[src/rtl/eth_fcs_check.sv]
// eth_fcs_check
//   Receive-side frame-integrity stage. It watches the same serial stream as
//   the receiver and the MAC filter (sck/sda/n_ss). It counts the bytes of the
//   current frame and runs a bit-serial Ethernet CRC-32 over them. It also
//   honours the filter's n_inhibit. The per-frame verdict is held after n_ss
//   rises, until the first sck edge of the next frame.
//
// Optional feature macro: ETH_FCS_CHECK_EN
//   defined   : the CRC register and residue check are built.
//   undefined : the CRC is omitted and its term of rx_ok is treated as true.
//
// Parameters:
//   MIN_LEN      minimum legal frame length in bytes, FCS included
//   MAX_LEN      maximum legal frame length in bytes, FCS included (< 2048)
//
// Ports:
//   sck          serial bit clock; sda is sampled on its rising edge
//   n_rst        asynchronous active-low reset; clears everything
//   sda          serial data, LSB of each byte first
//   n_ss         frame select, active-low; high = no frame
//   n_inhibit    from eth_mac_filter; low = frame rejected
//   rx_len       completed bytes in the current/last frame (saturates at 2047)
//   rx_ok        frame good: CRC residue, length in range, not rejected
//   rx_busy      frame in progress (state RECV)
//   rx_runt      rx_len < MIN_LEN
//   rx_overflow  more than MAX_LEN bytes seen
//   rx_rejected  n_inhibit was sampled low during this frame
//
// Valid/ready note: this block has no handshake. Each sck rising edge taken
// while n_ss is low carries one data bit. The status outputs are a level
// verdict that software may read at any time while n_ss is high.
module eth_fcs_check #(
  parameter int MIN_LEN = 64,
  parameter int MAX_LEN = 1518
) (
  input  logic        sck,
  input  logic        n_rst,
  input  logic        sda,
  input  logic        n_ss,
  input  logic        n_inhibit,
  output logic [10:0] rx_len,
  output logic        rx_ok,
  output logic        rx_busy,
  output logic        rx_runt,
  output logic        rx_overflow,
  output logic        rx_rejected
);

  typedef enum logic [1:0] {
    IDLE = 2'd0,
    RECV = 2'd1,
    STOP = 2'd2
  } state_t;

  localparam logic [10:0] MIN_L   = 11'(MIN_LEN);
  localparam logic [10:0] MAX_L   = 11'(MAX_LEN);
  localparam logic [10:0] LEN_SAT = 11'd2047;

  // The working registers are cleared by n_rst and also by n_ss high. This
  // matches the filter, which uses n_ss as a clear. Every sck edge that
  // reaches them therefore belongs to a selected frame.
  logic work_rst_n;
  assign work_rst_n = n_rst & ~n_ss;

  state_t      state_q, state_d;
  logic [2:0]  bitcnt_q, bitcnt_d;

  logic [10:0] len_q, len_d;
  logic        ok_q, ok_d;
  logic        runt_q, runt_d;
  logic        ovf_q, ovf_d;
  logic        rej_q, rej_d;

  logic [10:0] len_inc;
  logic        len_in_range;
  logic        crc_match;

`ifdef ETH_FCS_CHECK_EN
  localparam logic [31:0] POLY    = 32'hEDB88320;
  localparam logic [31:0] RESIDUE = 32'hDEBB20E3;

  logic [31:0] crc_q, crc_d, crc_next;

  // Reflected LFSR step for the bit sampled on this edge.
  assign crc_next  = {1'b0, crc_q[31:1]} ^ ((crc_q[0] ^ sda) ? POLY : 32'h0);
  // A frame whose trailing FCS is correct leaves this constant residue.
  assign crc_match = (crc_next == RESIDUE);
`else
  // The data bits are not needed when the CRC is not built.
  logic unused_sda;
  assign unused_sda = sda;
  assign crc_match  = 1'b1;
`endif

  assign len_inc      = (len_q == LEN_SAT) ? LEN_SAT : len_q + 11'd1;
  assign len_in_range = (len_inc >= MIN_L) && (len_inc <= MAX_L);

  always_comb begin
    state_d  = state_q;
    bitcnt_d = bitcnt_q;
    len_d    = len_q;
    ok_d     = ok_q;
    runt_d   = runt_q;
    ovf_d    = ovf_q;
    rej_d    = rej_q;
`ifdef ETH_FCS_CHECK_EN
    crc_d    = crc_q;
`endif
    // The status registers also see sck while n_ss is high, so that case must not
    // change them.
    if (!n_ss) begin
      case (state_q)
        IDLE: begin
          // The first bit of a new frame also starts a fresh verdict.
          state_d  = RECV;
          bitcnt_d = 3'd1;
          len_d    = 11'd0;
          ok_d     = 1'b0;
          runt_d   = 1'b1;
          ovf_d    = 1'b0;
          rej_d    = 1'b0;
`ifdef ETH_FCS_CHECK_EN
          crc_d    = crc_next;
`endif
        end
        RECV: begin
          bitcnt_d = bitcnt_q + 3'd1;
`ifdef ETH_FCS_CHECK_EN
          crc_d    = crc_next;
`endif
          if (bitcnt_q == 3'd7) begin
            len_d  = len_inc;
            runt_d = (len_inc < MIN_L);
            ok_d   = crc_match && len_in_range;
            if (len_inc > MAX_L) begin
              ovf_d   = 1'b1;
              ok_d    = 1'b0;
              state_d = STOP;
            end
          end
          // A rejection overrides the verdict. A byte that completes on the
          // same edge is still counted above.
          if (!n_inhibit) begin
            rej_d   = 1'b1;
            ok_d    = 1'b0;
            state_d = STOP;
          end
        end
        default: begin
          // STOP: ignore sda and freeze the verdict until n_ss rises.
        end
      endcase
    end
  end

  always_ff @(posedge sck or negedge work_rst_n) begin
    if (!work_rst_n) begin
      state_q  <= IDLE;
      bitcnt_q <= 3'd0;
`ifdef ETH_FCS_CHECK_EN
      crc_q    <= 32'hFFFFFFFF;
`endif
    end else begin
      state_q  <= state_d;
      bitcnt_q <= bitcnt_d;
`ifdef ETH_FCS_CHECK_EN
      crc_q    <= crc_d;
`endif
    end
  end

  // The verdict is cleared only by n_rst, so it outlives the frame.
  always_ff @(posedge sck or negedge n_rst) begin
    if (!n_rst) begin
      len_q  <= 11'd0;
      ok_q   <= 1'b0;
      runt_q <= 1'b0;
      ovf_q  <= 1'b0;
      rej_q  <= 1'b0;
    end else begin
      len_q  <= len_d;
      ok_q   <= ok_d;
      runt_q <= runt_d;
      ovf_q  <= ovf_d;
      rej_q  <= rej_d;
    end
  end

  assign rx_len      = len_q;
  assign rx_ok       = ok_q;
  assign rx_runt     = runt_q;
  assign rx_overflow = ovf_q;
  assign rx_rejected = rej_q;
  assign rx_busy     = (state_q == RECV);

endmodule
[config.mk]
export PLATFORM = asap7
export DESIGN_NAME = eth_fcs_check
export DESIGN_NICKNAME = d
export VERILOG_FILES = /design/src/rtl/eth_fcs_check.sv
export SDC_FILE = /design/constraint.sdc
export NUM_CORES = 1
export LEC_CHECK = 0
export BUFFER_PORTS_ARGS = -buffer_cell BUFx4_ASAP7_75t_R
export CORE_MARGIN = 2.5
export CORE_UTILIZATION = 61
export CORNER = WC
export DETAILED_ROUTE_END_ITERATION = 6
export PLACE_DENSITY = 0.82
export SYNTH_ARGS = -nofsm -noshare
export SYNTH_HDL_FRONTEND = slang
export SYNTH_SLANG_ARGS = --single-unit
[constraint.sdc]
# times in ps, capacitances in fF
create_clock -name sck -period 1150 [get_ports sck]
set_input_delay 57.5 -clock sck [delete_from_list [all_inputs] [get_ports sck]]
set_output_delay 57.5 -clock sck [all_outputs]
set_load 5 [all_outputs]
# Yosys cells after proc, flatten, opt, wreduce, memory -nomap -nowiden
# Index checks and enable logic that the tools add are counted.
[totals]
ff_bits = 20
in_bits = 5
out_inout_bits = 16
wordCells = 51
[op_classes]
addsub = 2
magnitude_cmp = 4
eq_ne = 8
n_mux = 19
bitwise_logic = 2
n_reduce_logical = 9
[op_table]
columns = ["cell", "count"]
rows = [
  ["11-bit two-way mux", 2],
  ["11-bit one-hot mux with 2 select lines", 1],
  ["11-bit by 1-bit adder with 11-bit output, second input constant", 1],
  ["11-bit equality test, second input constant", 1],
  ["11-bit by 7-bit >= comparator with 1-bit output, second input constant", 1],
  ["11-bit > comparator, second input constant", 1],
  ["11-bit less-or-equal comparator, second input constant", 1],
  ["11-bit by 7-bit < comparator with 1-bit output, second input constant", 1],
  ["3-bit AND reduction", 3],
  ["1-bit one-hot mux with 2 select lines", 4],
  ["4-bit AND reduction", 2],
  ["1-bit two-way mux", 7],
  ["2-bit two-way mux", 3],
  ["3-bit by 2-bit inequality test with 1-bit output, second input constant", 2],
  ["3-bit one-hot mux with 2 select lines", 1],
  ["2-bit by 1-bit inequality test with 1-bit output, second input constant", 2],
  ["2-bit one-hot mux with 2 select lines", 1],
  ["3-bit by 1-bit adder with 3-bit output, second input constant", 1],
  ["3-bit equality test, second input constant", 1],
  ["2-bit by 1-bit equality test with 1-bit output, second input constant", 1],
  ["2-bit logical NOT", 1],
  ["2-bit inequality test, second input constant", 1],
  ["2-bit AND reduction", 1],
  ["2-bit nonzero test", 1],
  ["3 further kinds", 3],
]

# Logic depth before layout (Yosys ltp)
# Gate-level depths: netlist (run 1).
[logic_depth]
ltp_word = 8
ltp_mapped = 7
depth_no_buf = 5

# Worst setup path after synthesis (run 1)
# OpenSTA, ideal clock, no wires.
[synth_timing]
path_kind = "reg2reg"
start = "reg len_q[4], in the netlist rx_len[4]"
end = "reg state_q[1]"
setup_ps = 32.4
arrival_time_ps = 434.7
required_time_ps = 1117.6
path_slack_ps = 682.8
stages_incl_launch_ff = 8
path_buffers = 2
period_less_slack_ps = 467.2
cell_sequence = "DFFASRHQNx1 > OR5x1 > BUFx6f > OR4x1 > NAND3x1 > OA21x2 > OA211x2 > BUFx6f"
[synth_between]
elab_chain_len = 5
word_cells_on_any_way = 6
cone_classes = "1 x add/sub; 1 x order compare; 2 x eq/ne; 1 x mux; 1 x reduce/logical"
[synth_lines]
columns = ["item", "line_no", "text"]
rows = [
  ["from (decl)", "68", "logic [10:0] len_q, len_d;"],
  ["from (signal assigned)", "181", "len_q <= len_d;"],
  ["11-bit by 1-bit adder with 11-bit output / 11-bit equality test (equally long branches)", "95", "assign len_inc = (len_q == LEN_SAT) ? LEN_SAT : len_q + 11'd1;"],
  ["11-bit two-way mux (*)", "95", ""],
  ["11-bit > comparator (*)", "135", "if (len_inc > MAX_L) begin"],
  ["3-bit by 2-bit inequality test with 1-bit output (no source line) (*)", "--", ""],
  ["4-bit AND reduction (no source line) (*)", "--", ""],
  ["to (signal assigned)", "164", "state_q <= state_d;"],
  ["to (decl)", "65", "state_t state_q, state_d;"],
]
# Every way passes the cells marked *; elsewhere a longest branch is shown, timed or not.
# A chain may end at the register's enable or synchronous reset.

# Worst setup path in the final report (run 1)
[layout_timing]
start = "reg len_q[3], in the netlist rx_len[3]"
end = "reg state_q[1]"
# Same word-level chain as after synthesis.

==> results.yml, run 1 <==
grt:
  grt_use_m3_pct: 8.054
  grt.total_usage_pct: 4.050
  grt_overflow_total: 0
  m4_usage_pct: 2.010
  grt_pass1_vias: 1294
  grt_pass1_wl_um: 608
  use_m2_pct: 8.668
  busiest_layer: "M2"
  grt_max_degree: 17
placement:
  globalplace.congestion: 0.4959
  hpwl_um: 297.5
  place_ws_ps: 674.3
  io_buffers: 19
  place_area_sq_um: 21.81
sta:
  report.final.slew_viol_count: 0
  setup_slack_ps: 666.4
  max_freq_mhz: 2068
  hold_violations: 0
  worstMarginPinSlew_ps: 123.4
  tns_ps: 0
  fin_crit_sh_pct: 42.05
  slew_headroom_pct: 61.42
  period_needed_ps: 483.6
  finalClockSkew_ps: 6.992
  rsz0062_at_grt: "false"
  holdWs_ps: 8.018
  setup_viol: 0
route:
  drcViolationCount: 0
  routedWlPerCell_um: 1.744
  wl_m4_um: 52
  wl_um: 375
  antenna_left: 0
  wl_m2_um: 129
  vias: 1482
  first_iter_violations: 62
  firstDrtPassIters: 2
  wl_m3_um: 184
  via_per_inst: 6.893
cts:
  ctsLongestPathBuffers: 2
  cts_tree: "done"
  ctsRootBufferMaster: "BUFx2"
  cts_max_level: 1
  cts_setup_buffers: 0
  clkTransAtPathRegs_ps: 53
  cts.sinks: 20
  cts_buffers: 3
  insertion_delay_ps: 69
critical_path:
  critPathCaptureType: "flip-flop"
  crit_start: "rx_len[3]"
  cp_cell_sequence: "OR5x1, OR4x1, NAND3x1, OA21x2, OA211x2"
  worstSetupStartpointType: "flip-flop"
  r2r_cells: 5
  worstPathRequired_ps: 1192
  path_buf_inv: 0
  cpPeakStageDelay_ps: 126
  cp_max_fo: 9
  crit_type: "flip-flop to flip-flop"
  r2r_end: "state_q[1]"
  arrival_ps: 526
  path_delay_family: "simple AND/OR/NAND/NOR gates"
  critPathSlowestCell: "OR5x1"
  r2r_slack_ps: 666
  r2r-start: "rx_len[3]"
final_layout:
  nNetsFinal: 183
  nFillCells: 151
  antennaDiodeCount: 0
  area_growth_pct: 16.64
  drive_gt1_share_pct: 25.99
  final_area_sq_um: 22.28
yosys:
  ys_seq_area_share_pct: 39.69
  synth_area_per_cell_sq_um: 0.1291
  yosys.area.top_type_share_pct: 39.69
  synthFlopType: "DFFASRHQNx1"
  ys_warn_count: 1
  synth.ff_latch_count: 20
  async_flop_share_pct: 100.0
  synth_cells: 148
  netlist_top_cells_area: "DFFASRHQNx1 (40%), AO21x1 (6.9%), OA21x2 (5.3%)"
  synth_most_common_cell: "INVx1"
  synth_largest_area_cell: "DFFASRHQNx1"
  synthDistinctLibCells: 27
  synth_common_cells: "INVx1 (23), DFFASRHQNx1 (20), AO21x1 (15), BUFx2 (12), OA21x2 (10)"
  syn_area_sq_um: 19.10
job:
  drv_cap: 0
run_status:
  status: "finished, final reports clean"
die:
  fp.coreArea_sq_um: 28.26
  rows: 19
  io_pins: 21
  start_util_pct: 67.60
  die-area_sq_um: 112.3
  die_h_um: 10.60
  die_w_um: 10.60
min_path:
  hp-class: "input pin to asynchronous set/reset pin"
power:
  p_per_area_nw_per_um2: 2687
  peakVddDrop_v: 0.002166
  leakage_nw: 253.1
  power_w: 0.00005987
==> registers in the layout, indices dropped and copies added (netlist names) <==
| signal | cells |
|---|---|
| rx_runt | 1 |
| state_q | 2 |
| rx_len | 11 |
| bitcnt_q | 3 |
| rx_overflow | 1 |
| rx_rejected | 1 |
| rx_ok | 1 |
==> layer usage <==
metal  vias up  share of wire, %
M6           0                 0
M2         800                34
M1         545                 -
M5           0               2.4
M3         123                49
M4          14                14
M7           -                 0
==> worst max-delay path by stage <==
stage / to / cells past startpoint
finish: state_q[1] / 5
global route: state_q[1] / 5
CTS: state_q[1] / 5
detailed placement: state_q[1] / 5
global placement: state_q[1] / 5
floorplan: state_q[1] / 7
==> layout make-up <==
| type | count | area [sq um] | area share (%) |
|---|---|---|---|
| Inverter | 23 | 1.006 | 4.516 |
| Multi-Input combinational cell | 90 | 9.302 | 41.75 |
| Tie cell | 20 | 0.8748 | 3.927 |
| Clock buffer | 4 | 0.3937 | 1.767 |
| Sequential cell | 20 | 7.582 | 34.03 |
| Tap cell | 38 | 1.108 | 4.974 |
| Timing Repair Buffer | 20 | 2.012 | 9.031 |
==> per-stage QoR <==
stage / cells / utilization (%)
CTS: 215 / 78.84
global route: 215 / 78.84
finish: 215 / 78.84
global placement: 210 / 77.19
detailed placement: 210 / 77.19
floorplan: 167 / -
==> cells by family (layout without fill, tap and decap cells) <==
logic type                count (synthesis)  count (layout)  synth area share, %
AOI/OAI and AO/OA                        44              44                24.50
xor gates and xnor gates                  1               1               0.8397
buffers and inverters                    37              47                11.37
DFF                                      20              20                39.69
other                                     1              20               0.2290
and+or+nand+nor                          45              45                23.36
==> report_power, final <==
group / leakage [nW] / switching, W / internal (W)
combinational: 207 / 0.0000163 / 0.0000137
sequential: 40.4 / 0.00000357 / 0.0000168
clock: 6.13 / 0.00000479 / 0.00000439
==> placed cells by master, fill, tap and decap left out, drive strengths merged <==
master      n
BUF        24
TIEHI      20
OAI21       4
AO32        6
OA22        1
INV        23
OR2         2
NOR2        3
XNOR2       1
NAND3       1
NOR3        4
OR4         3
AOI211      1
OR3         9
OA211       3
AND2        5
AO21       15
AND4        2
OA21       10
DFFASRHQN  20
OR5         3
OAI22       1
AOI21       2
AO22        1
NAND2       7
AND3        6
==> what timing repair did <==
action	4_1_cts	5_1_grt
resized for setup	0	0
endpoints found under the hold margin	15	0
endpoints found under the setup margin	0	0
hold buffers	1	0
No activity file was read; power rests on OpenSTA's default activity.
==> run 2: changes to the inputs <==
--- a/config.mk
+++ b/config.mk
@@ -5,12 +5,13 @@
 export SDC_FILE = /design/constraint.sdc
 export NUM_CORES = 1
 export LEC_CHECK = 0
+export ABC_AREA = 1
 export BUFFER_PORTS_ARGS = -buffer_cell BUFx4_ASAP7_75t_R
 export CORE_MARGIN = 2.5
-export CORE_UTILIZATION = 61
+export CORE_UTILIZATION = 52
 export CORNER = WC
 export DETAILED_ROUTE_END_ITERATION = 6
-export PLACE_DENSITY = 0.82
+export PLACE_DENSITY = 0.74
 export SYNTH_ARGS = -nofsm -noshare
 export SYNTH_HDL_FRONTEND = slang
 export SYNTH_SLANG_ARGS = --single-unit
==> constraint.sdc (replaced) <==
# times in ps, capacitances in fF
create_clock -name sck -period 416 [get_ports sck]
set_input_delay 20.8 -clock sck [delete_from_list [all_inputs] [get_ports sck]]
set_output_delay 20.8 -clock sck [all_outputs]
set_load 5 [all_outputs]
==> results.yml, run 2 <==
critical_path:
  crit_start: "rx_len[0]"
  r2r_slack_ps: -31
  r2r_end: "rx_ok"
  crit_path_end: "rx_ok"
  r2r-start: "rx_len[0]"
  crit_type: "flip-flop to flip-flop"
  r2r_cells: 11
  critPathCaptureType: "flip-flop"
  arrival_ps: 501
  worstSetupStartpointType: "flip-flop"
  worstPathRequired_ps: 470
  cp_max_fo: 6
cts:
  insertion_delay_ps: 72
  cts.sinks: 20
  cts_max_level: 1
  cts_tree: "done"
  clkTransAtPathRegs_ps: 60
  cts_buffers: 3
  ctsRootBufferMaster: "BUFx2"
  ctsLongestPathBuffers: 2
die:
  fp.coreArea_sq_um: 39.57
  rows: 23
  die-area_sq_um: 130.7
  io_pins: 21
  die_h_um: 11.43
  start_util_pct: 54.38
  die_w_um: 11.43
sta:
  setup_slack_ps: -30.91
  finalClockSkew_ps: 6.938
  report.final.slew_viol_count: 0
  hold_violations: 0
  max_freq_mhz: 2238
  fin_crit_sh_pct: 107.4
  rsz0062_at_grt: "true"
  slew_headroom_pct: 66.25
  worstMarginPinSlew_ps: 108.0
  period_needed_ps: 446.9
  setup_viol: 4
yosys:
  synth_largest_area_cell: "DFFASRHQNx1"
  synth_most_common_cell: "INVx1"
  synth_common_cells: "INVx1 (33), DFFASRHQNx1 (20), AOI21x1 (12), NAND2x1 (11)"
  ys_seq_area_share_pct: 35.23
  synthFlopType: "DFFASRHQNx1"
  yosys.area.top_type_share_pct: 35.23
  synth_cells: 164
  synth_area_per_cell_sq_um: 0.1312
  synthDistinctLibCells: 29
  async_flop_share_pct: 100.0
  ys_warn_count: 1
  syn_area_sq_um: 21.52
  netlist_top_cells_area: "DFFASRHQNx1 (35%), INVx1 (6.7%), AOI21x1 (6.5%)"
  synth.ff_latch_count: 20
route:
  wl_m2_um: 162
  wl_um: 473
  first_iter_violations: 15
  via_per_inst: 5.670
  vias: 1650
  wl_m4_um: 36
  routedWlPerCell_um: 1.625
  wl_m3_um: 269
  antenna_left: 0
  drcViolationCount: 0
  firstDrtPassIters: 2
grt:
  grt_overflow_total: 0
  grt_pass1_wl_um: 778
  grt_max_degree: 16
  grt_pass1_vias: 1662
  grt.total_usage_pct: 4.427
power:
  p_per_area_nw_per_um2: 2129
  peakVddDrop_v: 0.001131
  power_w: 0.00006290
  leakage_nw: 392.4
final_layout:
  drive_gt1_share_pct: 41.22
  instances_no_fill: 291
  final_cell_mix: "BUFx2 (36), INVx1 (28), DFFASRHQNx1 (20), TIEHIx1 (20), BUFx4 (19)"
  area_growth_pct: 37.26
  final_area_sq_um: 29.54
  layout_commonest_cell: "BUFx2"
  antennaDiodeCount: 0
  largest_reg_flops: 11
  nNetsFinal: 251
  nFillCells: 196
placement:
  place_ws_ps: -29.92
  io_buffers: 19
  hpwl_um: 376.9
  globalplace.congestion: 0.4994
  place_area_sq_um: 27.80
  dp.cells: 276
run_status:
  status: "finished with violations"
  violations: "negative setup slack"
job:
  drv_cap: 0
min_path:
  hp-class: "input pin to asynchronous set/reset pin"
==> run 2: changes by cell type in the layout (fill, tap and decap cells not counted), sizes merged, moves of 8 or more <==
cell   change
AOI21     +10
BUF       +44
INV       +12
NAND2      +8
NOR2       +8
OA21       -8
==> run 2: area by class of cell <==
cell class / count / area, sq um / area share (%)
clock buffers: 4 / 0.3937 / 1.333
inverters: 35 / 1.677 / 5.676
multi-input cells: 102 / 12.22 / 41.36
flip-flops and latches: 20 / 7.582 / 25.67
well taps: 46 / 1.341 / 4.541
tie cells: 20 / 0.8748 / 2.961
repair buffers: 64 / 5.453 / 18.46
==> run 2: power breakdown <==
group	internal [W]	leakage [nW]	switching [W]
sequential	0.0000283	41.0	0.000000342
combinational	0.00000244	345	0.00000417
clock	0.0000121	6.13	0.0000151
total	0.0000429	392	0.0000196
==> run 2: metal layers <==
metal	track usage [%]	part of all wire (%)	vias up
M1	-	-	662
M2	8.623	34	902
M3	10.41	57	74
M4	1.375	7.6	12
M5	0.6713	1.1	0
M6	0	0	0
M7	0	0	-
==> run 2: stage by stage <==
stage                     utilization, %  hold slack (ps)  setup TNS, ps
after floorplan                        -           -7.448         -145.1
after global placement             70.27            35.60         -65.07
after detailed placement           70.27            35.62         -88.78
after CTS                          74.02            15.27         -96.10
after global routing               74.65            13.67         -161.6
final                              74.65            13.55         -96.83
==> run 2: timing repair <==
| item | 4_1_cts | 5_1_grt |
|---|---|---|
| pin swaps | 12 | 10 |
| endpoints found under the setup margin | 5 | 6 |
| setup buffers | 4 | 2 |
| hold endpoints to repair | 21 | 0 |
| gates resized for setup | 5 | 3 |
| hold buffers | 5 | 0 |
==> run 2: cell families (layout without fill, tap and decap cells) <==
group	after synthesis	count (layout)	synth area share (%)
and+or+nand+nor	50	50	26.02
buffers and inverters	41	103	9.824
AOI/OAI and AO/OA	45	45	23.51
other	1	20	0.2033
DFF	20	20	35.23
xor gates and xnor gates	7	7	5.217
==> run 2: worst min path at each step <==
stage,slack (ps),end,from
detailed placement,36,rx_len[5],n_rst
CTS,15,state_q[1],n_ss
floorplan,-7,rx_len[0],n_rst
finish,14,state_q[1],n_rst
global placement,36,rx_len[5],n_rst
global route,14,state_q[1],n_ss
==> run 2: critical path, stage by stage, from the launching register on <==
cell	delay, ps
DFFASRHQNx1	118
NOR2x2	39
NAND2x2	38
BUFx3	42
NOR3x1	18
AOI21x1	23
NAND2x1	26
NOR2x1	21
AOI21x1	23
OAI21x1	24
NAND2x2	25
AND2x4	29
==> run 3: changes to the inputs <==
--- a/config.mk
+++ b/config.mk
@@ -6,11 +6,12 @@
 export NUM_CORES = 1
 export LEC_CHECK = 0
 export ABC_AREA = 1
-export BUFFER_PORTS_ARGS = -buffer_cell BUFx4_ASAP7_75t_R
+export BUFFER_PORTS_ARGS = -buffer_cell BUFx2_ASAP7_75t_R
 export CORE_MARGIN = 2.5
 export CORE_UTILIZATION = 52
 export CORNER = WC
 export DETAILED_ROUTE_END_ITERATION = 6
+export MAX_ROUTING_LAYER = M5
 export PLACE_DENSITY = 0.74
 export SYNTH_ARGS = -nofsm -noshare
 export SYNTH_HDL_FRONTEND = slang
==> constraint.sdc (replaced) <==
# times in ps, capacitances in fF
create_clock -name sck -period 416 [get_ports sck]
set_input_delay 20.8 -clock sck [delete_from_list [all_inputs] [get_ports sck]]
set_output_delay 20.8 -clock sck [all_outputs]
set_load 10 [all_outputs]
==> results.yml, run 3 (synthesized netlist as in run 2, its figures left out) <==
min_path:
  hp-class: "input pin to asynchronous set/reset pin"
critical_path:
  worstPathRequired_ps: 468
  cp_max_fo: 5
  arrival_ps: 502
  crit_type: "flip-flop to flip-flop"
  worstSetupStartpointType: "flip-flop"
  r2r-start: "rx_len[0]"
  crit_start: "rx_len[0]"
  critPathCaptureType: "flip-flop"
route:
  drcViolationCount: 0
  antenna_left: 0
  wl_m2_um: 159
  via_per_inst: 5.691
  firstDrtPassIters: 2
  vias: 1656
  wl_m4_um: 43
  routedWlPerCell_um: 1.577
  wl_m3_um: 249
  wl_um: 459
  first_iter_violations: 21
die:
  die_w_um: 11.43
  start_util_pct: 54.38
  rows: 23
  io_pins: 21
  fp.coreArea_sq_um: 39.57
  die_h_um: 11.43
  die-area_sq_um: 130.7
placement:
  dp.cells: 273
  io_buffers: 19
  hpwl_um: 366.2
  place_ws_ps: -31.32
  globalplace.congestion: 0.5321
sta:
  slew_headroom_pct: 67.02
  fin_crit_sh_pct: 108.3
  tns_ps: -105.4
  period_needed_ps: 450.5
  holdWs_ps: 2.955
  setup_viol: 5
  max_freq_mhz: 2220
  hold_violations: 0
  finalClockSkew_ps: 8.416
  report.final.slew_viol_count: 0
  rsz0062_at_grt: "true"
  setup_slack_ps: -34.47
  worstMarginPinSlew_ps: 105.5
cts:
  cts_max_level: 1
  cts.sinks: 20
  ctsLongestPathBuffers: 2
  insertion_delay_ps: 72
  ctsRootBufferMaster: "BUFx2"
  cts_buffers: 3
  clkTransAtPathRegs_ps: 60
  cts_tree: "done"
grt:
  grt_max_degree: 16
  grt_overflow_total: 0
  grt_pass1_vias: 1594
  grt.total_usage_pct: 5.570
  grt_pass1_wl_um: 754
final_layout:
  final_cell_mix: "BUFx2 (58), INVx1 (30), DFFASRHQNx1 (20), TIEHIx1 (20), AOI21x1 (12)"
  drive_gt1_share_pct: 39.59
  area_growth_pct: 33.54
  largest_reg_flops: 11
  antennaDiodeCount: 0
  layout_commonest_cell: "BUFx2"
  instances_no_fill: 291
  final_util_pct: 72.62
  nNetsFinal: 251
run_status:
  violations: "negative setup slack"
  status: "finished with violations"
job:
  drv_cap: 0
power:
  leakage_nw: 357.3
  p_per_area_nw_per_um2: 2172
  peakVddDrop_v: 0.001237
## run 3: changes by cell type in the layout (fill, tap and decap cells not counted)
| cell | change |
|---|---|
| NAND3x1 | +1 |
| NOR2x1 | +1 |
| INVx2 | -3 |
| INVx3 | +1 |
| BUFx3 | -3 |
| BUFx2 | +22 |
| BUFx4 | -19 |
| INVx1 | +2 |
| NOR2x2 | -1 |
| NAND3x2 | -1 |
## run 3: timing repair
action	CTS	global route
endpoints found under the hold margin	22	0
setup endpoints to repair	5	6
gates cloned	0	0
setup buffers	3	6
pin swaps	4	9
resized for setup	1	4
hold buffers	5	0
## run 3: metal layers
layer  share of wire, %  global-route usage [%]  up-vias
M1                    -                       -      663
M2                   35                   8.623      910
M3                   54                   9.709       68
M4                  9.4                   1.465       15
M5                  1.5                  0.6408        0
M6                    0                       -        0
M7                    0                       -        -
## run 3: critical path, stage by stage (launching register included)
cell and delay [ps]:
DFFASRHQNx1 119, NOR2x2 34, NAND2x2 32, BUFx3 37, NOR3x1 24, INVx1 25, NAND2x1 23, NOR2x1 23
NAND2x1 23, OAI21x1 26, NAND2x1 24, AOI21x1 18, OAI21x1 19
## run 3: per-stage QoR
step	total power, W	area (sq um)
floorplan	0.00003402	22.42
global placement	0.00003583	26.96
detailed placement	0.00003588	26.96
CTS	0.00006240	28.08
global route	0.00006470	28.74
finish	0.00006242	28.74
## run 3: path summary, 6_finish.rpt
path | endpoint | slack, ps | depth (start not counted)
max in group asynchronous | rx_len[2] | 353 | 4
hold reg to reg | rx_overflow | 83 | 1
setup reg to reg | state_q[0] | -34 | 12
setup / recovery | state_q[0] | -34 | 12
hold / removal | state_q[1] | 3 | 4
min in group sck | rx_rejected | 9 | 4
## run 3: final cells by class
class | count | area (sq um)
clock buffer | 4 | 0.3937
inverter | 35 | 1.662
fill | 203 | 10.83
sequential | 20 | 7.582
tap | 46 | 1.341
multi-input combinational | 102 | 12.03
timing repair buffer | 64 | 4.855
tie | 20 | 0.8748
## run 3: power breakdown
group          internal [W]  leakage [nW]    total, W  switching [W]
clock network     0.0000121          6.13   0.0000268      0.0000146
logic            0.00000208           310  0.00000693     0.00000454
registers         0.0000283          41.0   0.0000287    0.000000354
total             0.0000425           357   0.0000624      0.0000195
